This design was run with modified .lib files in place of the original ASAP7 PDK's. Gate delays, capacitances and power were changed (see the excerpt below), so these are not the results of the original ASAP7. The PDK's .lef, .gds and wire RC files are unchanged.

### src/rtl/bp_pkg.sv
// rtl/bp_pkg.sv - shared PHT constants, counter encodings and saturating update
package bp_pkg;

   localparam int IDX_WIDTH = 7;
   localparam int ENTRIES   = 1 << IDX_WIDTH;

   localparam logic [1:0] SN = 2'b00;
   localparam logic [1:0] WN = 2'b01;
   localparam logic [1:0] WT = 2'b10;
   localparam logic [1:0] ST = 2'b11;

   typedef enum logic {INIT, RUN} bp_state_e;

   function automatic logic [1:0] sat_update(input logic [1:0] ctr, input logic dir);
      logic [1:0] res;
      if (dir) res = (ctr == ST) ? ST : ctr + 2'b01;
      else     res = (ctr == SN) ? SN : ctr - 2'b01;
      return res;
   endfunction

endpackage

### src/rtl/bp_train_fifo.sv
// rtl/bp_train_fifo.sv - synchronous training-record FIFO with flush and registered full
module bp_train_fifo
   import bp_pkg::*;
#(
   parameter int WIDTH = 8,
   parameter int DEPTH = 4
) (
   input  logic             clk_i,
   input  logic             rst,
   input  logic             push,
   input  logic             pop,
   input  logic             flush,
   input  logic [WIDTH-1:0] din,
   output logic             full,
   output logic             empty,
   output logic [WIDTH-1:0] head
);

   localparam int PW = $clog2(DEPTH);

   logic [WIDTH-1:0] mem_q [DEPTH];
   logic [WIDTH-1:0] mem_d [DEPTH];
   logic [PW-1:0]    rd_ptr_q, rd_ptr_d;
   logic [PW-1:0]    wr_ptr_q, wr_ptr_d;
   logic [PW:0]      count_q, count_d;
   logic             full_q, full_d;
   logic             do_push, do_pop;

   assign empty   = (count_q == '0);
   assign full    = full_q;
   assign head    = mem_q[rd_ptr_q];
   assign do_push = push & ~full_q;
   assign do_pop  = pop & ~empty;

   always_comb begin
      mem_d    = mem_q;
      rd_ptr_d = rd_ptr_q;
      wr_ptr_d = wr_ptr_q;
      count_d  = count_q;
      if (flush) begin
         rd_ptr_d = '0;
         wr_ptr_d = '0;
         count_d  = '0;
      end else begin
         if (do_push) begin
            mem_d[wr_ptr_q] = din;
            wr_ptr_d        = wr_ptr_q + PW'(1);
         end
         if (do_pop) rd_ptr_d = rd_ptr_q + PW'(1);
         case ({do_push, do_pop})
            2'b10:   count_d = count_q + (PW+1)'(1);
            2'b01:   count_d = count_q - (PW+1)'(1);
            default: count_d = count_q;
         endcase
      end
      full_d = (count_d == (PW+1)'(DEPTH));
   end

   always_ff @(posedge clk_i) begin
      if (rst) begin
         rd_ptr_q <= '0;
         wr_ptr_q <= '0;
         count_q  <= '0;
         full_q   <= 1'b0;
      end else begin
         rd_ptr_q <= rd_ptr_d;
         wr_ptr_q <= wr_ptr_d;
         count_q  <= count_d;
         full_q   <= full_d;
      end
   end

   // Storage needs no reset: entries are only read once the count says they were written.
   always_ff @(posedge clk_i) begin
      mem_q <= mem_d;
   end

endmodule

### src/rtl/bp_update_ctrl.sv
// rtl/bp_update_ctrl.sv - PHT write-port scheduler: init/clear sweep, then serialised RMW training
module bp_update_ctrl
   import bp_pkg::*;
#(
   parameter int IDX_WIDTH  = 7,
   parameter int ENTRIES    = 128,
   parameter int FIFO_DEPTH = 4
) (
   input  logic                 clk_i,
   input  logic                 rst,
   input  logic                 clr_i,
   input  logic                 req_valid_i,
   output logic                 req_ready_o,
   input  logic [IDX_WIDTH-1:0] req_idx_i,
   input  logic                 req_dir_i,
   output logic [IDX_WIDTH-1:0] pht_ridx_o,
   input  logic [1:0]           pht_rdata_i,
   output logic                 pht_we_o,
   output logic [IDX_WIDTH-1:0] pht_widx_o,
   output logic [1:0]           pht_wdata_o,
   output logic                 init_busy_o
);

   bp_state_e            state_q, state_d;
   logic [IDX_WIDTH:0]   sweep_q, sweep_d;
   logic                 fifo_full, fifo_empty, fifo_push, fifo_pop;
   logic [IDX_WIDTH:0]   fifo_head;
   logic [IDX_WIDTH-1:0] head_idx;
   logic                 head_dir;
   logic                 we;

   assign head_idx    = fifo_head[IDX_WIDTH-1:0];
   assign head_dir    = fifo_head[IDX_WIDTH];
   assign req_ready_o = ~fifo_full & ~clr_i & ~rst;
   assign fifo_push   = req_valid_i & req_ready_o;
   assign pht_ridx_o  = head_idx;
   assign pht_we_o    = we & ~rst;
   assign init_busy_o = (state_q == INIT) | rst;

   bp_train_fifo #(
      .WIDTH (IDX_WIDTH + 1),
      .DEPTH (FIFO_DEPTH)
   ) u_fifo (
      .clk_i (clk_i),
      .rst   (rst),
      .push  (fifo_push),
      .pop   (fifo_pop),
      .flush (clr_i),
      .din   ({req_dir_i, req_idx_i}),
      .full  (fifo_full),
      .empty (fifo_empty),
      .head  (fifo_head)
   );

   always_comb begin
      state_d     = state_q;
      sweep_d     = sweep_q;
      fifo_pop    = 1'b0;
      we          = 1'b0;
      pht_widx_o  = head_idx;
      pht_wdata_o = sat_update(pht_rdata_i, head_dir);
      case (state_q)
         INIT: begin
            we          = 1'b1;
            pht_widx_o  = sweep_q[IDX_WIDTH-1:0];
            pht_wdata_o = WN;
            sweep_d     = sweep_q + (IDX_WIDTH+1)'(1);
            if (sweep_q == (IDX_WIDTH+1)'(ENTRIES - 1)) state_d = RUN;
         end
         RUN: begin
            if (!fifo_empty) begin
               fifo_pop = 1'b1;
               we       = 1'b1;
            end
         end
         default: state_d = INIT;
      endcase
      // The write of this cycle still lands; only the next state is overridden.
      if (clr_i) begin
         state_d = INIT;
         sweep_d = '0;
      end
   end

   always_ff @(posedge clk_i) begin
      if (rst) begin
         state_q <= INIT;
         sweep_q <= '0;
      end else begin
         state_q <= state_d;
         sweep_q <= sweep_d;
      end
   end

endmodule

### config.mk
export PLATFORM = asap7
export DESIGN_NAME = bp_update_ctrl
export DESIGN_NICKNAME = d
export VERILOG_FILES = /design/src/rtl/bp_pkg.sv /design/src/rtl/bp_train_fifo.sv /design/src/rtl/bp_update_ctrl.sv
export SDC_FILE = /design/constraint.sdc
export NUM_CORES = 1
export LEC_CHECK = 0
export BUFFER_PORTS_ARGS = -buffer_cell BUFx3_ASAP7_75t_R
export CAP_MARGIN = 20
export CORE_AREA = 1 1 9.3 9.5
export CORNER = WC
export CTS_BUF_LIST = BUFx4_ASAP7_75t_R BUFx8_ASAP7_75t_R
export CTS_CLUSTER_SIZE = 10
export DETAILED_ROUTE_END_ITERATION = 10
export DIE_AREA = 0 0 10.3 10.5
export GPL_TIMING_DRIVEN = 0
export PLACE_DENSITY = 0.88
export SLEW_MARGIN = 20
export SYNTH_ARGS = -nofsm -noshare
export SYNTH_HDL_FRONTEND = slang
export SYNTH_HIERARCHICAL = 1
export SYNTH_MINIMUM_KEEP_SIZE = 0
export SYNTH_SLANG_ARGS = --single-unit
export WC_NLDM_LIB_FILES = /design/modified/asap7sc7p5t_AO_RVT_SS_nldm_211120.lib /design/modified/asap7sc7p5t_INVBUF_RVT_SS_nldm_220122.lib /design/modified/asap7sc7p5t_OA_RVT_SS_nldm_211120.lib /design/modified/asap7sc7p5t_SIMPLE_RVT_SS_nldm_211120.lib /design/modified/asap7sc7p5t_SEQ_RVT_SS_nldm_220123.lib
### constraint.sdc
# times in ps, capacitances in fF
create_clock -name clk_i -period 1840 [get_ports clk_i]
set_clock_uncertainty 5 [all_clocks]
set_input_delay 368 -clock clk_i [delete_from_list [all_inputs] [get_ports clk_i]]
set_output_delay 368 -clock clk_i [all_outputs]
set_load 10 [all_outputs]
### asap7_excerpts/config.mk
# From asap7/config.mk (excerpt)
# The design's config.mk overrides what is set with ?=.
export DONT_USE_CELLS          = *x1p*_ASAP7* *xp*_ASAP7*
export DONT_USE_CELLS          += SDF* ICG*
export IO_PLACER_H             ?= M4
export IO_PLACER_V             ?= M5
export MIN_ROUTING_LAYER       ?= M2
export MIN_CLK_ROUTING_LAYER   ?= M4
export MAX_ROUTING_LAYER       ?= M7
### asap7_excerpts/tech.lef
# From asap7/lef/asap7_tech_1x_201209.lef (excerpt)
LAYER M1
  TYPE ROUTING ;
  DIRECTION VERTICAL ;
  PITCH 0.036 ;
  WIDTH 0.018 ;
END M1
LAYER M2
  TYPE ROUTING ;
  DIRECTION HORIZONTAL ;
  WIDTH 0.018 ;
  PITCH 0.045 0.036 ;
END M2
LAYER M3
  TYPE ROUTING ;
  DIRECTION VERTICAL ;
  PITCH 0.036 ;
  WIDTH 0.018 ;
END M3
LAYER M4
  TYPE ROUTING ;
  DIRECTION HORIZONTAL ;
  PITCH 0.048 ;
  WIDTH 0.024 ;
END M4
LAYER M5
  TYPE ROUTING ;
  DIRECTION VERTICAL ;
  PITCH 0.048 ;
  WIDTH 0.024 ;
END M5
LAYER M6
  TYPE ROUTING ;
  DIRECTION HORIZONTAL ;
  PITCH 0.064 ;
  WIDTH 0.032 ;
END M6
LAYER M7
  TYPE ROUTING ;
  DIRECTION VERTICAL ;
  PITCH 0.064 ;
  WIDTH 0.032 ;
  TYPE ROUTING ;
  DIRECTION VERTICAL ;
END M7
# From asap7/lef/asap7sc7p5t_28_R_1x_220121a.lef (excerpt)
SITE asap7sc7p5t
  CLASS CORE ;
  SIZE 0.054 BY 0.270 ;
END asap7sc7p5t
### asap7_excerpts/setRC.tcl
# From asap7/setRC.tcl (excerpt)
# Resistance in kohm and capacitance in fF, per um of wire. Final timing uses extracted values instead.
set_layer_rc -layer M2 -resistance 4.62311E-02 -capacitance 1.84542E-01
set_layer_rc -layer M3 -resistance 3.63251E-02 -capacitance 1.53955E-01
set_layer_rc -layer M4 -resistance 2.03083E-02 -capacitance 1.89434E-01
set_layer_rc -layer M5 -resistance 1.93005E-02 -capacitance 1.71593E-01
set_layer_rc -layer M6 -resistance 1.18619E-02 -capacitance 1.76146E-01
set_layer_rc -layer M7 -resistance 1.25311E-02 -capacitance 1.47030E-01
set_wire_rc -signal -resistance 3.23151E-02 -capacitance 1.73323E-01
set_wire_rc -clock -resistance 5.13971E-02 -capacitance 1.44549E-01
### asap7_excerpts/modified/cells.lib
/* Modified .lib (not the original ASAP7 values) */
/* Excerpt of the modified library that the flow read. It holds, for a selection of cell families,
   the type with the most total area after synthesis of the first run. Some cells of the worst setup
   path after layout of the first run are included. Some of that path's arcs have their delay table,
   with only the index points near the path's slews and loads. Where several tables fit an arc's
   edges, the slowest sets its delay; tables that set no delay on this path are left out. Further
   tables are examples, with their first few index points only. All files have the units and
   conditions of the first. Other cells, attributes and tables are omitted. */
/* /design/modified/asap7sc7p5t_AO_RVT_SS_nldm_211120.lib (modified) */
library (asap7sc7p5t_AO_RVT_SS_nldm_211120) {
  delay_model : table_lookup;
  capacitive_load_unit (1,ff);
  leakage_power_unit : "1pW";
  time_unit : "1ps";
  voltage_unit : "1V";
  nom_voltage : 0.63;
  lu_table_template (delay_template_7x7_x1) {
    variable_1 : input_net_transition;
    variable_2 : total_output_net_capacitance;
  }
  cell (AO21x1_ASAP7_75t_R) {
    area : 0.08748;
    leakage_power () {
      value : 1643.44;
    }
    pin (Y) {
      direction : output;
      function : "(A1 * A2) + (B)";
      max_capacitance : 46.08;
      timing () {
        related_pin : "B";
        timing_sense : positive_unate;
        timing_type : combinational;
        when : "(!A1 * A2)";
        cell_fall (delay_template_7x7_x1) {
          index_1 ("20, 40");
          index_2 ("1.44, 2.88");
          values ( \
            "56.9287, 68.3533", \
            "63.7098, 75.1709" \
          );
        }
      }
    }
    pin (A1) {
      direction : input;
      capacitance : 0.45791;
    }
    pin (A2) {
      direction : input;
      capacitance : 0.470144;
    }
    pin (B) {
      direction : input;
      capacitance : 0.470935;
    }
  }
}
/* /design/modified/asap7sc7p5t_INVBUF_RVT_SS_nldm_220122.lib (modified) */
library (asap7sc7p5t_INVBUF_RVT_SS_nldm_211120) {
  lu_table_template (delay_template_7x7_x1) {
    variable_1 : input_net_transition;
    variable_2 : total_output_net_capacitance;
  }
  cell (BUFx12f_ASAP7_75t_R) {
    area : 0.26244;
    leakage_power () {
      value : 10070.7;
    }
    pin (Y) {
      direction : output;
      function : "A";
      max_capacitance : 368.64;
    }
    pin (A) {
      direction : input;
      capacitance : 2.04524;
    }
  }
  cell (BUFx2_ASAP7_75t_R) {
    area : 0.0729;
    pin (Y) {
      direction : output;
      function : "A";
      max_capacitance : 92.16;
      timing () {
        related_pin : "A";
        timing_sense : positive_unate;
        timing_type : combinational;
        cell_rise (delay_template_7x7_x1) {
          index_1 ("40, 80");
          index_2 ("5.76, 11.52");
          values ( \
            "81.6456, 111.043", \
            "98.184, 127.789" \
          );
        }
      }
    }
    pin (A) {
      direction : input;
      capacitance : 0.47611;
    }
  }
  cell (INVx1_ASAP7_75t_R) {
    area : 0.04374;
    leakage_power () {
      value : 749.587;
    }
    pin (Y) {
      direction : output;
      function : "!A";
      max_capacitance : 46.08;
      timing () {
        related_pin : "A";
        timing_sense : negative_unate;
        timing_type : combinational;
        cell_rise (delay_template_7x7_x1) {
          index_1 ("5, 10");
          index_2 ("0.72, 1.44");
          values ( \
            "10.3335, 15.2082", \
            "12.1737, 17.0821" \
          );
        }
      }
    }
    pin (A) {
      direction : input;
      capacitance : 0.636643;
    }
  }
}
/* /design/modified/asap7sc7p5t_OA_RVT_SS_nldm_211120.lib (modified) */
library (asap7sc7p5t_OA_RVT_SS_nldm_211120) {
  lu_table_template (delay_template_7x7_x1) {
    variable_1 : input_net_transition;
    variable_2 : total_output_net_capacitance;
  }
  power_lut_template (power_template_7x7_x1) {
    variable_1 : input_transition_time;
    variable_2 : total_output_net_capacitance;
  }
  cell (OA211x2_ASAP7_75t_R) {
    area : 0.11664;
    pin (Y) {
      direction : output;
      function : "(A1 * B * C) + (A2 * B * C)";
      max_capacitance : 92.16;
      timing () {
        related_pin : "B";
        timing_sense : positive_unate;
        timing_type : combinational;
        when : "(A1 * A2 * C)";
        cell_fall (delay_template_7x7_x1) {
          index_1 ("20, 40, 80");
          index_2 ("1.44, 2.88");
          values ( \
            "81.7515, 90.5878", \
            "91.7262, 100.556", \
            "113.312, 121.909" \
          );
        }
      }
    }
    pin (A1) {
      direction : input;
      capacitance : 0.488719;
    }
    pin (A2) {
      direction : input;
      capacitance : 0.519915;
    }
    pin (B) {
      direction : input;
      capacitance : 0.394137;
    }
    pin (C) {
      direction : input;
      capacitance : 0.405168;
    }
  }
  cell (OA21x2_ASAP7_75t_R) {
    area : 0.10206;
    leakage_power () {
      value : 1946.63;
    }
    pin (Y) {
      direction : output;
      function : "(A1 * B) + (A2 * B)";
      max_capacitance : 92.16;
      internal_power () {
        related_pin : "B";
        when : "(!A1 * A2)";
        rise_power (power_template_7x7_x1) {
          index_1 ("5, 10");
          index_2 ("1.44, 2.88, 5.76");
          values ( \
            "0.170691, 0.178189, 0.185175", \
            "0.168303, 0.175537, 0.182643" \
          );
        }
      }
    }
    pin (A1) {
      direction : input;
      capacitance : 0.554045;
    }
    pin (A2) {
      direction : input;
      capacitance : 0.586358;
    }
    pin (B) {
      direction : input;
      capacitance : 0.574137;
    }
  }
}
/* /design/modified/asap7sc7p5t_SIMPLE_RVT_SS_nldm_211120.lib (modified) */
library (asap7sc7p5t_SIMPLE_RVT_SS_nldm_211120) {
  lu_table_template (delay_template_7x7_x1) {
    variable_1 : input_net_transition;
    variable_2 : total_output_net_capacitance;
  }
  power_lut_template (power_template_7x7_x1) {
    variable_1 : input_transition_time;
    variable_2 : total_output_net_capacitance;
  }
  cell (AND2x2_ASAP7_75t_R) {
    area : 0.08748;
    leakage_power () {
      value : 1964.86;
    }
    pin (Y) {
      direction : output;
      function : "(A * B)";
      max_capacitance : 92.16;
      timing () {
        related_pin : "A";
        timing_sense : positive_unate;
        timing_type : combinational;
        cell_rise (delay_template_7x7_x1) {
          index_1 ("5, 10, 20");
          index_2 ("1.44, 2.88, 5.76");
          values ( \
            "43.914, 52.7192, 68.2279", \
            "46.1269, 54.9278, 70.4473", \
            "50.1923, 58.9657, 74.4804" \
          );
        }
      }
    }
    pin (A) {
      direction : input;
      capacitance : 0.425121;
    }
    pin (B) {
      direction : input;
      capacitance : 0.465869;
    }
  }
  cell (MAJx2_ASAP7_75t_R) {
    area : 0.13122;
    leakage_power () {
      value : 1883.45;
    }
    pin (Y) {
      direction : output;
      function : "(A * B) + (A * C) + (B * C)";
      max_capacitance : 92.16;
      timing () {
        related_pin : "C";
        timing_sense : positive_unate;
        timing_type : combinational;
        when : "(!A * B)";
        cell_fall (delay_template_7x7_x1) {
          index_1 ("40, 80, 160");
          index_2 ("1.44, 2.88");
          values ( \
            "75.8592, 83.9523", \
            "88.9649, 97.3304", \
            "107.276, 116.049" \
          );
        }
      }
    }
    pin (A) {
      direction : input;
      capacitance : 0.733762;
    }
    pin (B) {
      direction : input;
      capacitance : 1.38102;
    }
    pin (C) {
      direction : input;
      capacitance : 1.16506;
    }
  }
  cell (NAND2x1_ASAP7_75t_R) {
    area : 0.08748;
    leakage_power () {
      value : 928.109;
    }
    pin (Y) {
      direction : output;
      function : "(!A) + (!B)";
      max_capacitance : 46.08;
      timing () {
        related_pin : "B";
        timing_sense : negative_unate;
        timing_type : combinational;
        cell_fall (delay_template_7x7_x1) {
          index_1 ("80, 160, 320");
          index_2 ("0.72, 1.44");
          values ( \
            "24.5879, 32.1211", \
            "30.9265, 41.4547", \
            "37.7685, 52.1219" \
          );
        }
      }
      internal_power () {
        related_pin : "B";
        rise_power (power_template_7x7_x1) {
          index_1 ("5, 10");
          index_2 ("0.72, 1.44");
          values ( \
            "0.157931, 0.162871", \
            "0.151445, 0.15763" \
          );
        }
      }
    }
    pin (A) {
      direction : input;
      capacitance : 1.03589;
    }
    pin (B) {
      direction : input;
      capacitance : 1.03538;
    }
  }
  cell (NOR2x1_ASAP7_75t_R) {
    area : 0.08748;
    leakage_power () {
      value : 933.246;
    }
    pin (Y) {
      direction : output;
      function : "(!A * !B)";
      max_capacitance : 46.08;
      timing () {
        related_pin : "A";
        timing_sense : negative_unate;
        timing_type : combinational;
        cell_rise (delay_template_7x7_x1) {
          index_1 ("5, 10, 20");
          index_2 ("0.72, 1.44");
          values ( \
            "15.0603, 20.0824", \
            "16.8229, 21.8823", \
            "19.8744, 24.9715" \
          );
        }
      }
    }
    pin (A) {
      direction : input;
      capacitance : 1.00602;
    }
    pin (B) {
      direction : input;
      capacitance : 1.02255;
    }
  }
  cell (OR2x2_ASAP7_75t_R) {
    area : 0.08748;
    leakage_power () {
      value : 1237.41;
    }
    pin (Y) {
      direction : output;
      function : "(A) + (B)";
      max_capacitance : 92.16;
      timing () {
        related_pin : "B";
        timing_sense : positive_unate;
        timing_type : combinational;
        cell_fall (delay_template_7x7_x1) {
          index_1 ("20, 40");
          index_2 ("1.44, 2.88, 5.76");
          values ( \
            "55.8647, 63.402, 75.8025", \
            "64.8521, 72.3299, 84.6647" \
          );
        }
      }
    }
    pin (A) {
      direction : input;
      capacitance : 0.534528;
    }
    pin (B) {
      direction : input;
      capacitance : 0.550108;
    }
  }
  cell (XNOR2x2_ASAP7_75t_R) {
    area : 0.16038;
    leakage_power () {
      value : 3279.96;
    }
    pin (Y) {
      direction : output;
      function : "(A * B) + (!A * !B)";
      max_capacitance : 92.16;
      timing () {
        related_pin : "A";
        timing_sense : positive_unate;
        timing_type : combinational;
        when : "B";
        cell_rise (delay_template_7x7_x1) {
          index_1 ("5, 10, 20");
          index_2 ("1.44, 2.88");
          values ( \
            "41.8937, 49.6252", \
            "43.6323, 51.3665", \
            "47.059, 54.779" \
          );
        }
      }
    }
    pin (A) {
      direction : input;
      capacitance : 1.236;
    }
    pin (B) {
      direction : input;
      capacitance : 1.17654;
    }
  }
}
/* /design/modified/asap7sc7p5t_SEQ_RVT_SS_nldm_220123.lib (modified) */
library (asap7sc7p5t_SEQ_RVT_SS_nldm_220123) {
  lu_table_template (delay_template_7x7) {
    variable_1 : input_net_transition;
    variable_2 : total_output_net_capacitance;
  }
  power_lut_template (passive_power_template_7x1) {
    variable_1 : input_transition_time;
  }
  cell (DFFHQNx1_ASAP7_75t_R) {
    area : 0.2916;
    leakage_power () {
      value : 1637.08;
    }
    pin (QN) {
      direction : output;
      function : "IQN";
      max_capacitance : 46.08;
      timing () {
        related_pin : "CLK";
        timing_sense : non_unate;
        timing_type : rising_edge;
        cell_rise (delay_template_7x7) {
          index_1 ("40, 80");
          index_2 ("0.72, 1.44, 2.88");
          values ( \
            "142.064, 155.418, 177.315", \
            "160.143, 173.547, 195.451" \
          );
        }
      }
    }
    pin (CLK) {
      direction : input;
      capacitance : 0.56723;
      internal_power () {
        when : "(!D * !QN)";
        fall_power (passive_power_template_7x1) {
          index_1 ("5, 10");
          values ( \
            "0.415198, 0.413263" \
          );
        }
      }
    }
    pin (D) {
      direction : input;
      capacitance : 0.666402;
    }
    ff (IQN,IQNN) {
      clocked_on : "CLK";
      next_state : "!D";
    }
  }
}
Results with the modified .lib:
# == After elaboration in Yosys (flattened, before gate mapping) ==
# Index checks and enable logic that the tools add are counted.
# classes
add_sub_neg,7
magnitude_cmp,3
n_eq_ne,5
n_mux,18
n_bitwise,14
reduce_logical,5
# ops
cell,n
$bwmux W32,1
$mux W8,3
$bmux W8 S2,1
$demux W8 S2,1
$add A8 B1 Y8 const B,1
$eq A8 B7 Y1 const B,1
$mux W2,4
$mux W7,1
$add A2 B1 Y2 const B,3
$and A1 B1 Y1,6
$ge A3 B3 Y1 const B,2
$not A2 Y3,2
$pmux W3 S2,1
$not A1 Y1,5
$eq A2 B2 Y1 const B,2
$mux W1,4
$add A3 B1 Y3 const B,1
$eq A3 B3 Y1 const B,1
$logic_not A3 Y1,1
$lt A3 B1 Y1 const B,1
$mux W3,1
$sub A3 B1 Y3 const B,1
$eq A2 B1 Y1 const B,1
$logic_not A2 Y1,1
other kinds (6),6
# word_totals
regBits,49
inputBits,14
output_inout_bits,19
elab_cells,62

# == Depth between registers and ports, before layout ==
# Gate-level depths: netlist of the first run.
# logic_depth
word_depth,9
mapped_depth,13

# == Modules after synthesis ==
# Netlist of the first run, hierarchy kept.
# by_module_without_submodules
module,instances,cells_each,area_each_um2
bp_train_fifo,1,218,28.387
bp_update_ctrl,1,68,8.281

# == Least setup slack after synthesis of the first run ==
# Ideal clock, no wire load.
# synth_timing
kind,input-to-reg
startpoint,input rst
endpoint,"register u_fifo.full_q, in the netlist u_fifo/full"
t_arrival_ps,1096.2
t_required_ps,1782.8
slack_ps,686.6
stages,13
path_buffers,1
cell_sequence,OR2x2 NOR2x1 AND2x2 NAND2x2 BUFx12f INVx1 OR2x2 FAx1 INVx1 AND4x1 AO21x2 XNOR2x2 AND4x2
# synth_between
elab_chain_len,8
word_cells_on_any_way,9
# synth_lines
element,line,source
from (decl),bp_update_ctrl.sv:10,"input logic rst,"
$not A1 Y1 (*),bp_update_ctrl.sv:34,assign req_ready_o = ~fifo_full & ~clr_i & ~rst;
$and A1 B1 Y1 (*),bp_update_ctrl.sv:34,
via req_ready_o,bp_update_ctrl.sv:13,"output logic req_ready_o,"
$and A1 B1 Y1 (*),bp_update_ctrl.sv:35,assign fifo_push = req_valid_i & req_ready_o;
via fifo_push,bp_update_ctrl.sv:26,"logic fifo_full, fifo_empty, fifo_push, fifo_pop;"
$and A1 B1 Y1 (*),bp_train_fifo.sv:32,assign do_push = push & ~full_q;
$eq A2 B1 Y1 or $eq A2 B2 Y1 (tied branches),bp_train_fifo.sv:50,"case ({do_push, do_pop})"
$pmux W3 S2 (*),bp_train_fifo.sv:50,
$mux W3 (*),bp_train_fifo.sv:40,if (flush) begin
$eq A3 B3 Y1 (*),bp_train_fifo.sv:56,full_d = (count_d == (PW+1)'(DEPTH));
to (signal assigned),bp_train_fifo.sv:69,full_q <= full_d;
to (decl),bp_train_fifo.sv:26,"logic full_q, full_d;"
# The timed path passes the listed nets; every way through them passes the cells marked *.
# A chain may end at the register's enable or synchronous reset.

# == Final worst setup path of the first run ==
# layout_timing
startpoint,register u_fifo.rd_ptr_q[0]
endpoint,output pht_wdata_o[0]
# layout_between
elab_chain_len,6
# layout_lines
element,line,source
from (decl),bp_train_fifo.sv:23,"logic [PW-1:0] rd_ptr_q, rd_ptr_d;"
from (signal assigned),bp_train_fifo.sv:66,rd_ptr_q <= rd_ptr_d;
$not A2 Y3 (not written as such),bp_train_fifo.sv:31,assign head = mem_q[rd_ptr_q];
$bmux W8 S2,bp_train_fifo.sv:31,
$mux W8 (not written as such) (2 in a row),bp_train_fifo.sv:31,
via fifo_head[7],bp_update_ctrl.sv:27,logic [IDX_WIDTH:0] fifo_head;
$mux W2,bp_pkg.sv:16,if (dir) res = (ctr == ST) ? ST : ctr + 2'b01;
$mux W2,bp_update_ctrl.sv:62,case (state_q)
to (decl),bp_update_ctrl.sv:20,"output logic [1:0] pht_wdata_o,"
# The timed path passes the listed nets, and every way through them passes these cells. The select of a mux whose other input is x is not followed.

# == Use of the excerpt's cells after synthesis of the first run ==
# synth_cells_by_type
cell,n,total_area_um2
DFFHQNx1,49,14.288
NAND2x1,49,4.287
OA21x2,34,3.470
AO21x1,21,1.837
INVx1,32,1.400
NOR2x1,15,1.312
OA211x2,10,1.166
BUFx12f,4,1.050
XNOR2x2,5,0.802
AND2x2,9,0.787
OR2x2,6,0.525
BUFx2,6,0.437
MAJx2,2,0.262
other types (18),44,5.045
total,286,36.669

# == Slew, load and delay along the final worst setup path of the first run ==
# Loads are pin plus wire capacitance. Wire resistance can move a delay away from a plain table lookup.
# layout_path_start
kind,reg-to-output
launch_clk_at_ps,142.0
# layout_path_arcs
cell,pins,edge_in_out,wire_delay_in_ps,in_slew_ps,fanout,output_load_fF,cell_delay_ps
DFFHQNx1,CLK -> QN,rise -> rise,0.0,76.0,1,0.61,156.2
BUFx2,A -> Y,rise -> rise,0.0,44.9,7,5.83,83.7
BUFx2,A -> Y,rise -> rise,0.7,76.8,10,9.59,115.8
NAND2x1,B -> Y,rise -> fall,1.5,122.3,1,0.49,25.0
OA211x2,B -> Y,fall -> fall,0.0,32.0,1,0.51,82.0
AO21x1,B -> Y,fall -> fall,0.0,30.8,2,2.79,71.0
MAJx2,C -> Y,fall -> fall,0.5,55.8,1,0.63,76.4
OR2x2,B -> Y,fall -> fall,0.0,22.4,1,0.72,53.1
BUFx3,A -> Y,fall -> fall,0.1,20.0,1,10.32,73.5
# layout_path_end
t_arrival_ps,883.2
t_required_ps,1467.0
slack_ps,583.8

Results with the modified .lib:
==> results of run 1 <==
## worst min-delay path by stage
| stage | from | end | slack, ps | cells after the start |
|---|---|---|---|---|
| floorplan | u_fifo/mem_q[5] | u_fifo/mem_q[5] | 153 | 2 |
| global placement | u_fifo/mem_q[6] | u_fifo/mem_q[6] | 157 | 2 |
| detailed placement | u_fifo/mem_q[6] | u_fifo/mem_q[6] | 157 | 2 |
| CTS | u_fifo/mem_q[6] | u_fifo/mem_q[6] | 156 | 2 |
| global route | u_fifo/mem_q[29] | u_fifo/mem_q[29] | 162 | 2 |
| finish | u_fifo/mem_q[31] | u_fifo/mem_q[31] | 156 | 2 |
## tightest hold or removal path: stages, from the launching register on
cell	delay (ps)
DFFHQNx1	165
NAND2x1	22
OA21x2	37
## routing by layer
layer / vias to the layer above / track usage / share of wire
M1: 1002 / - / -
M7: - / 0 / 0
M5: 0 / 0.01794 / 0.023
M2: 1277 / 0.1663 / 0.40
M6: 0 / 0 / 0
M3: 107 / 0.1504 / 0.49
M4: 17 / 0.02645 / 0.089
## sequential cells by signal, summed over array words and instances, names as in the netlist
register,count
u_fifo/mem_q,32
u_fifo/count_q,3
sweep_q,8
u_fifo/full,1
u_fifo/wr_ptr_q,2
u_fifo/rd_ptr_q,2
state_q,1
## layout make-up
class,count,area share
buffer,17,0.05517
clock buffer,5,0.01207
clock inverter,3,0.01172
inverter,32,0.03310
multi-input combinational,188,0.4410
sequential,49,0.3379
tap,62,0.04276
timing repair buffer,32,0.06621
## power breakdown
| part | internal, mW | switching, mW | leakage (nW) |
|---|---|---|---|
| clock network | 0.00404 | 0.0101 | 12.3 |
| logic | 0.00446 | 0.00636 | 392 |
| registers | 0.0245 | 0.000956 | 77.7 |
## kinds of logic after synthesis
kind of cell | count (synthesis) | share of synthesized area
simple gates | 105 | 0.2628
compound gates | 73 | 0.2016
buf+inv | 49 | 0.1018
flops | 49 | 0.3897
xor+xnor | 7 | 0.03141
fa+ha+maj | 3 | 0.01272
## Yosys cell counts (all sizes together), types with 6 or more instances
library cell | number | area share
OA211 | 10 | 0.032
INV | 32 | 0.038
NOR2 | 15 | 0.036
BUF | 17 | 0.064
AO21 | 22 | 0.053
AND3 | 7 | 0.017
OR4 | 7 | 0.021
DFFHQN | 49 | 0.39
OR2 | 6 | 0.014
OA21 | 34 | 0.095
NAND2 | 50 | 0.12
AND2 | 10 | 0.025
XNOR2 | 7 | 0.031
## stage by stage
stage / cells / instance area [sq um]
finish: 388 / 42.28
global route: 388 / 42.28
CTS: 388 / 42.28
detailed placement: 380 / 41.28
global placement: 380 / 41.28
floorplan: 286 / 36.67
==> metrics.csv, run 1 <==
metric,value,unit
pin_count,33,
gr-usage-all-layers,0.07440,
hold_buffers,0,
first_pass_iters,3,
wl_m2,247,microns
wl,620,microns
cts.clk_slew.worst_paths,82,ps
hold_class,flip-flop to flip-flop,
synth_top_flop_cell,DFFHQNx1,
setup_viol,0,
cts-root-buf,BUFx4,
critPathSlowestCell,DFFHQNx1,
die_w,10.30,microns
critPathLaunch,u_fifo/rd_ptr_q[0],
crit_buf_inv,3,
fin_util,0.6114,
synth.distinct_cells,31,
dr_wl_m4,55,microns
worstPathArrival,883,ps
vias,2403,
timing.final.max_slew_violations,0,
ctsHtreeMaxLevel,2,
drive_gt1_frac,0.4018,
multiInputGateArea,18.65,sq um
crit_top_cell,BUFx2,
cp_max_fo,10,
layout.nets,340,
status,"finished, final reports clean",
die-area,108.2,sq um
synth-async-reset-ratio,0,
ant_nets,0,
antenna_cells,0,
cts_max_path_buffers,2,
worst_slack,583.8,ps
fmax,796.0,MHz
dp_hpwl,467.4,microns
drc,0,
grt-ovfl-total,0,
relSlewSlack,0.4292,
end_kind,primary output,
rows,31,
tritoncts,done,
total_power,0.05085,mW
rrSetupSlack,934,ps
die_h,10.50,microns
hold_slack,155.9,ps
fin_tns_setup,0,ps
path_delay_family,buffers and inverters,
io_buffers,32,
syn_nets,301,
required,1467,ps
synth_seq_area_share,0.3897,
crit_end,pht_wdata_o[0],
grt_max_degree,17,
r2r_start,u_fifo/count_q[1],
fillers,338,
numCtsBuffers,5,
dp_worst_setup_slack,674.9,ps
grt_setup_unrepaired,false,
routabilityCongestion,0.5498,
worst_pin_slew,182.7,ps
post-cts-setup-buffers,0,
grt_pass1_vias,2346,
start_util,0.5303,
r2r-end,u_fifo/full,
final_cell_mix,"NAND2x1, DFFHQNx1, BUFx3",
core-area,69.15,sq um
fin_crit_sh,0.6827,
cp_cell_sequence,BUFx2 > BUFx2 > NAND2x1 > OA211x2 > AO21x1 > MAJx2 > OR2x2 > BUFx3,
critPathMaxStageDelay,156,ps
crit_type,flip-flop to primary output,
hold_viol,0,
synth_area_per_cell,0.1282,sq um
routedWlPerCell,1.598,microns
cts.sink_count,49,
path_depth,8,
p_per_area,1203,nW/um^2
grt_pass1_wl,1052,microns
max_cap_viol_count,0,
route.m3.wl,303,microns
reg2regPathDepth,11,
syn_inst,286,
p_leak,482.5,nW
ys_ff_latch,49,
syn_area,36.67,sq um
seq_area,14.29,sq um
finalCriticalPeriod,1256,ps
first_iter_violations,36,
syn2layout_area_growth,15.31,%
start_kind,flip-flop,
peakVddDrop,384.6,uV
clkLatencyLatePin,145,ps
via_per_inst,6.193,
cts_resized,0,
synth-warning-count,33,
Power figures use the tool's default switching activity.
==> inputs of run 2 (changes only) <==
- ABC_AREA: unset -> 1
- CORE_AREA: 1 1 9.3 9.5 -> 1 1 9.5 9.7
- DIE_AREA: 0 0 10.3 10.5 -> 0 0 10.5 10.7
- PLACE_DENSITY: 0.88 -> 0.9
- clock period: 1840 -> 1135 ps (I/O delays scaled with it)
Results with the modified .lib:
==> run 2 against run 1 <==
Effect of this change:
- via count grew 2.0%
- synthesized cell count grew 2.1%
- setup slack lost 490 ps
- sequential share of layout area shrank 0.90 points
- first-iteration DRC count shrank 2.8%
- cell count grew 1.5%
- critical endpoint is now pht_wdata_o[1]
- largest cell class unchanged
==> metrics.csv, run 2 <==
metric,value,unit,change
fin_area,43.43,sq um,was 42.28 sq um
yosys.area.top_type,DFFHQNx1,,unchanged
r2r_start,u_fifo/count_q[0],,was u_fifo/count_q[1]
vias,2452,,was 2403
min_path_cells,2,,unchanged
use_m4,0.02200,,was 0.02645
instances_no_fill,394,,was 388
seqPwrFrac,0.506,,was 0.502
grt_max_degree,16,,was 17
crit_type,flip-flop to primary output,,unchanged
internal_power,0.05457,mW,was 0.03297 mW
routabilityCongestion,0.5888,,was 0.5498
die_h,10.70,microns,was 10.50 microns
cts_max_path_buffers,2,,unchanged
die-area,112.4,sq um,was 108.2 sq um
finalCriticalPeriod,1046,ps,
relSlewSlack,0.3667,,was 0.4292
switching_share,0.3455,,was 0.3421
largest_reg_flops,32,,unchanged
synth_top_flop_cell,DFFHQNx1,,unchanged
ys_ff_latch,49,,unchanged
start_kind,flip-flop,,unchanged
cts.sink_count,49,,unchanged
hold_start,rst,,was u_fifo/mem_q[31]
synth_seq_area_share,0.3753,,was 0.3897
gr-usage-all-layers,0.06976,,was 0.07440
top_register,u_fifo/mem_q,,unchanged
synth_area_per_cell,0.1304,sq um,was 0.1282 sq um
total_power,0.08415,mW,was 0.05085 mW
rrSetupSlack,302,ps,was 934 ps
grt_pass1_wl,1013,microns,was 1052 microns
layout.nets,346,,was 340
peakVddDrop,775.7,uV,was 384.6 uV
tritoncts,done,,unchanged
syn_area,38.07,sq um,was 36.67 sq um
post-cts-setup-buffers,0,,unchanged
first_iter_violations,35,,was 36
final_cell_mix,"AO21x1, NOR2x1, DFFHQNx1",,"was NAND2x1, DFFHQNx1, BUFx3"
rows,31,,unchanged
grt_pass1_vias,2332,,was 2346
reg2regPathDepth,9,,was 11
hold_end,u_fifo/count_q[0],,was u_fifo/mem_q[31]
antenna_cells,0,,unchanged
numCtsBuffers,5,,unchanged
use_m2,0.1568,,was 0.1663
cts_resized,0,,unchanged
core-area,70.51,sq um,was 69.15 sq um
synth.distinct_cells,28,,was 31
syn_nets,307,,was 301
status,"finished, final reports clean",,unchanged
synthTopCellsByCount,"AO21x1, NOR2x1, DFFHQNx1",,"was DFFHQNx1, NAND2x1, OA21x2"
synth_top_cell_area_share,0.3753,,was 0.3897
net-switching-power,0.02907,mW,was 0.01739 mW
worstPathArrival,814,ps,was 883 ps
synth_most_common_cell,AO21x1,,
max_cap_viol_count,0,,unchanged
io_buffers,32,,unchanged
worst_slack,89.26,ps,was 583.8 ps
via_per_inst,6.223,,was 6.193
p_clk_frac,0.258,,was 0.278
grt-busiest-layer,M2,,unchanged
cts.clk_slew.worst_paths,77,ps,was 82 ps
grt-ovfl-total,0,,unchanged
end_kind,primary output,,unchanged
placed_area,42.68,sq um,was 41.28 sq um
drc,0,,unchanged
first_pass_iters,2,,was 3
dp_hpwl,479,microns,was 467.4 microns
p_leak,507.4,nW,was 482.5 nW
reg.largest.list,"u_fifo/mem_q (32), sweep_q (8), u_fifo/count_q (3)",,unchanged
hold_class,input pin to flip-flop,,was flip-flop to flip-flop
setup_viol,0,,unchanged
syn2layout_area_growth,14.10,%,was 15.31%
hold_viol,0,,unchanged
required,903,ps,was 1467 ps
cp_max_fo,10,,unchanged
ctsHtreeMaxLevel,2,,unchanged
dp.cells,386,,was 380
pin_count,33,,unchanged
drive_gt1_frac,0.2500,,was 0.4018
final_common_cell,AO21x1,,
grt_setup_unrepaired,false,,unchanged
clkLatencyLatePin,142,ps,was 145 ps
die_w,10.50,microns,was 10.30 microns
fmax,956.3,MHz,
wl,613,microns,was 620 microns
cts-root-buf,BUFx4,,unchanged
timing.final.max_slew_violations,0,,unchanged
start_util,0.5399,,was 0.5303
synth-warning-count,33,,unchanged
hold_buffers,0,,unchanged
fin_crit_sh,0.9214,,
syn_inst,292,,was 286
worst_pin_slew,202.7,ps,was 182.7 ps
routedWlPerCell,1.556,microns,was 1.598 microns
yosys-top-cells-area,"DFFHQNx1, AO21x1, NOR2x1",,"was DFFHQNx1, NAND2x1, OA21x2"
ant_nets,0,,unchanged
fin_tns_setup,0,ps,unchanged
m3_usage,0.1389,,was 0.1504
dp_worst_setup_slack,186.1,ps,was 674.9 ps
synth-async-reset-ratio,0,,unchanged
r2r-end,u_fifo/full,,unchanged
p_per_area,1937,nW/um^2,was 1203 nW/um^2
pwr-share-comb,0.236,,was 0.220
==> run 2: changes by cell type after synthesis, sizes merged, moves of 7 or more <==
cell   previous run  this run
INV              32        25
AO21             22        78
NAND2            50        26
AND2             10         1
OR4               7         0
NOR2             15        58
OA211            10         1
OA21             34         3
NAND3             1         8
XNOR2             7         0
==> run 2: worst max-delay path by stage <==
| stage | from | end | slack, ps | depth (start not counted) |
|---|---|---|---|---|
| detailed placement | rst | u_fifo/full | 186 | 12 |
| finish | u_fifo/rd_ptr_q[1] | pht_wdata_o[1] | 89 | 8 |
| global route | u_fifo/rd_ptr_q[1] | pht_wdata_o[1] | 62 | 8 |
| global placement | rst | u_fifo/full | 200 | 12 |
| CTS | u_fifo/rd_ptr_q[1] | pht_wdata_o[1] | 85 | 8 |
| floorplan | rst | u_fifo/full | 206 | 11 |
==> run 2: power by group through the flow <==
stage	clock [mW]	combinational [mW]	sequential [mW]
after global placement	0	0.0197	0.0440
after floorplan	0	0.0157	0.0439
final	0.0217	0.0198	0.0426
after CTS	0.0220	0.0200	0.0426
after detailed placement	0	0.0199	0.0441
after global routing	0.0229	0.0206	0.0428
==> run 2: final cells by class <==
cell class	instances	area, sq um
Multi-Input combinational cell	203	19.60
Tap cell	62	1.808
Clock inverter	3	0.2479
Sequential cell	49	14.29
Clock buffer	5	0.5103
Timing Repair Buffer	32	2.799
Fill cell	385	27.08
Inverter	25	1.283
Buffer	15	2.901
==> run 2: stage by stage <==
step | hold slack (ps) | utilization
4_1_cts | 79.29 | 0.6160
6_report | 82.49 | 0.6160
2_1_floorplan | 157.1 | -
5_1_grt | 77.62 | 0.6160
3_3_place_gp | 162.1 | 0.6053
3_5_place_dp | 164.2 | 0.6053
==> run 2: cells by family (layout without fill, tap and decap cells) <==
family | count (synthesis) | in the layout | share of synthesized area
buffers and inverters | 40 | 80 | 0.1099
xor gates and xnor gates | 1 | 1 | 0.004213
and+or+nand+nor | 111 | 111 | 0.2872
AOI/OAI and AO/OA | 90 | 90 | 0.2179
adders and majority gates | 1 | 1 | 0.005362
DFF | 49 | 49 | 0.3753
==> run 2: worst max-delay path, cell delays in order, from the launching register on <==
cell and delay (ps):
DFFHQNx1 157, BUFx3 75, INVx1 47, BUFx2 93, AO21x1 67, NAND2x1 35, OR2x2 55, AND3x1 59
BUFx3 80
==> run 2: per-layer routing <==
layer  up-vias  routed length (microns)  part of all wire
M7           -                        0                 0
M6           0                        0                 0
M5           0                       19             0.031
M4          21                       52             0.085
M3         112                      293              0.48
M2        1293                      247              0.40
M1        1026                        -                 -
==> inputs of run 3 (changes only) <==
- CORE_AREA: 1 1 9.5 9.7 -> 1 1 10.6 10.8
- DIE_AREA: 0 0 10.5 10.7 -> 0 0 11.6 11.8
- PLACE_DENSITY: 0.9 -> 0.76
Results with the modified .lib:
==> run 3 against run 2 <==
Effect of this change:
- power grew 1.5%
- sequential cell count unchanged
- die area rose by 22%
- maximum frequency shrank 0.75%
- routed wire length up 3.8%
- sequential power is essentially flat
- final area increased by 1.2%
- combinational power hardly changed
- setup slack lost 7.9 ps
- global-route usage fell by 1.1 points
- first-iteration DRC count rose by 37%
- count of clock-buffer cells in the layout stayed put
==> metrics.csv, run 3 (synthesis results as in run 2) <==
metric,value,unit,change
top_register,u_fifo/mem_q,,unchanged
clkLatencyLatePin,145,ps,was 142 ps
seq_area,14.29,sq um,unchanged
hold_start,rst,,unchanged
die-area,136.9,sq um,was 112.4 sq um
start_kind,flip-flop,,unchanged
routedWlPerCell,1.574,microns,was 1.556 microns
layout.nets,346,,unchanged
wl,636,microns,was 613 microns
critPathLaunch,u_fifo/rd_ptr_q[1],,unchanged
hold_buffers,0,,unchanged
fin_area,43.97,sq um,was 43.43 sq um
die_w,11.60,microns,was 10.50 microns
worst_pin_slew,208.9,ps,was 202.7 ps
worstPathArrival,822,ps,was 814 ps
start_util,0.4098,,was 0.5399
ant_nets,0,,unchanged
rrSetupSlack,314,ps,was 302 ps
dp.cells,396,,was 386
cts_max_path_buffers,2,,unchanged
r2r-end,u_fifo/full,,unchanged
hold_class,input pin to flip-flop,,unchanged
switching_share,0.3507,,was 0.3455
timing.final.max_slew_violations,0,,unchanged
cts.clk_slew.worst_paths,81,ps,was 77 ps
cts_resized,0,,unchanged
drc,0,,unchanged
max_cap_viol_count,0,,unchanged
gr-usage-all-layers,0.05850,,was 0.06976
peakVddDrop,617.4,uV,was 775.7 uV
fmax,949.1,MHz,was 956.3 MHz
p_leak,508.3,nW,was 507.4 nW
tritoncts,done,,unchanged
r2r_start,u_fifo/count_q[0],,unchanged
first_iter_violations,48,,was 35
core-area,92.90,sq um,was 70.51 sq um
pin_count,33,,unchanged
cts-root-buf,BUFx4,,unchanged
hold_viol,0,,unchanged
first_pass_iters,3,,was 2
ctsHtreeMaxLevel,2,,unchanged
relSlewSlack,0.3473,,was 0.3667
net-switching-power,0.02994,mW,was 0.02907 mW
p_per_area,1942,nW/um^2,was 1937 nW/um^2
seqPwrFrac,0.498,,was 0.506
final_cell_mix,"AO21x1, NOR2x1, DFFHQNx1",,unchanged
grt-ovfl-total,0,,unchanged
hold_end,u_fifo/count_q[0],,unchanged
rows,36,,was 31
io_buffers,32,,unchanged
internal_power,0.05494,mW,was 0.05457 mW
largest_reg_flops,32,,unchanged
grt_max_degree,17,,was 16
crit_type,flip-flop to primary output,,unchanged
multiInputGateArea,19.60,sq um,unchanged
grt_pass1_wl,1040,microns,was 1013 microns
fin_tns_setup,0,ps,unchanged
placed_area,42.97,sq um,was 42.68 sq um
numCtsBuffers,5,,unchanged
post-cts-setup-buffers,0,,unchanged
fillers,489,,was 385
final_common_cell,AO21x1,,unchanged
drive_gt1_frac,0.2500,,unchanged
status,"finished, final reports clean",,unchanged
fin_crit_sh,0.9283,,was 0.9214
vias,2447,,was 2452
cp_max_fo,10,,unchanged
instances_no_fill,404,,was 394
pwr-share-comb,0.233,,was 0.236
grt_pass1_vias,2360,,was 2332
grt_setup_unrepaired,false,,unchanged
syn2layout_area_growth,15.51,%,was 14.10%
end_kind,primary output,,unchanged
finalCriticalPeriod,1054,ps,was 1046 ps
die_h,11.80,microns,was 10.70 microns
reg.largest.list,"u_fifo/mem_q (32), sweep_q (8), u_fifo/count_q (3)",,unchanged
reg2regPathDepth,9,,unchanged
routabilityCongestion,0.5131,,was 0.5888
cts.sink_count,49,,unchanged
setup_viol,0,,unchanged
dp_hpwl,486.4,microns,was 479 microns
required,903,ps,about the same
via_per_inst,6.057,,was 6.223
min_path_cells,2,,unchanged
antenna_cells,0,,unchanged
p_clk_frac,0.269,,was 0.258
-- run 3: how the worst max path moves through the flow --
stage / end / slack, ps / cells after the start
6_report: pht_wdata_o[1] / 81 / 8
4_1_cts: pht_wdata_o[1] / 78 / 8
3_3_place_gp: u_fifo/full / 196 / 12
5_1_grt: pht_wdata_o[1] / 52 / 8
3_5_place_dp: u_fifo/full / 192 / 12
2_1_floorplan: u_fifo/full / 206 / 11
-- run 3: power by group through the flow --
stage / combinational [mW] / sequential (mW) / clock (mW)
after floorplan: 0.0157 / 0.0439 / 0
after global placement: 0.0198 / 0.0440 / 0
after detailed placement: 0.0199 / 0.0440 / 0
after CTS: 0.0200 / 0.0426 / 0.0232
after global routing: 0.0206 / 0.0428 / 0.0242
final: 0.0199 / 0.0426 / 0.0230
-- run 3: worst max-delay path, cell delays in order, from the launching register on --
cell	delay, ps
DFFHQNx1	158
BUFx3	77
INVx1	49
BUFx2	94
AO21x1	67
NAND2x1	35
OR2x2	55
AND3x1	59
BUFx3	81
-- run 3: metal layers --
layer / vias to the layer above / wire length (microns) / track usage
M4: 25 / 32 / 0.01396
M5: 0 / 23 / 0.02145
M2: 1304 / 270 / 0.1301
M6: 0 / 0 / 0
M1: 1026 / - / -
M7: - / 0 / 0
M3: 92 / 310 / 0.1198
-- run 3: final cells by class --
class,instances,share of cell area
clock buffers,5,0.01160
well taps,72,0.04775
multi-input cells,203,0.4456
clock inverters,3,0.01127
plain buffers,15,0.06598
inverters,25,0.02918
flip-flops and latches,49,0.3249
repair buffers,32,0.06366
-- run 3: stage by stage --
step                  util  hold WS, ps  setup slack (ps)  power (mW)
finish              0.4733        79.64             81.35     0.08539
detailed placement  0.4625        163.4             192.0     0.06391
floorplan                -        157.1             206.5     0.05956
CTS                 0.4733        78.29             77.77     0.08569
global placement    0.4625        162.3             196.4     0.06383
global route        0.4733        75.70             52.25     0.08762
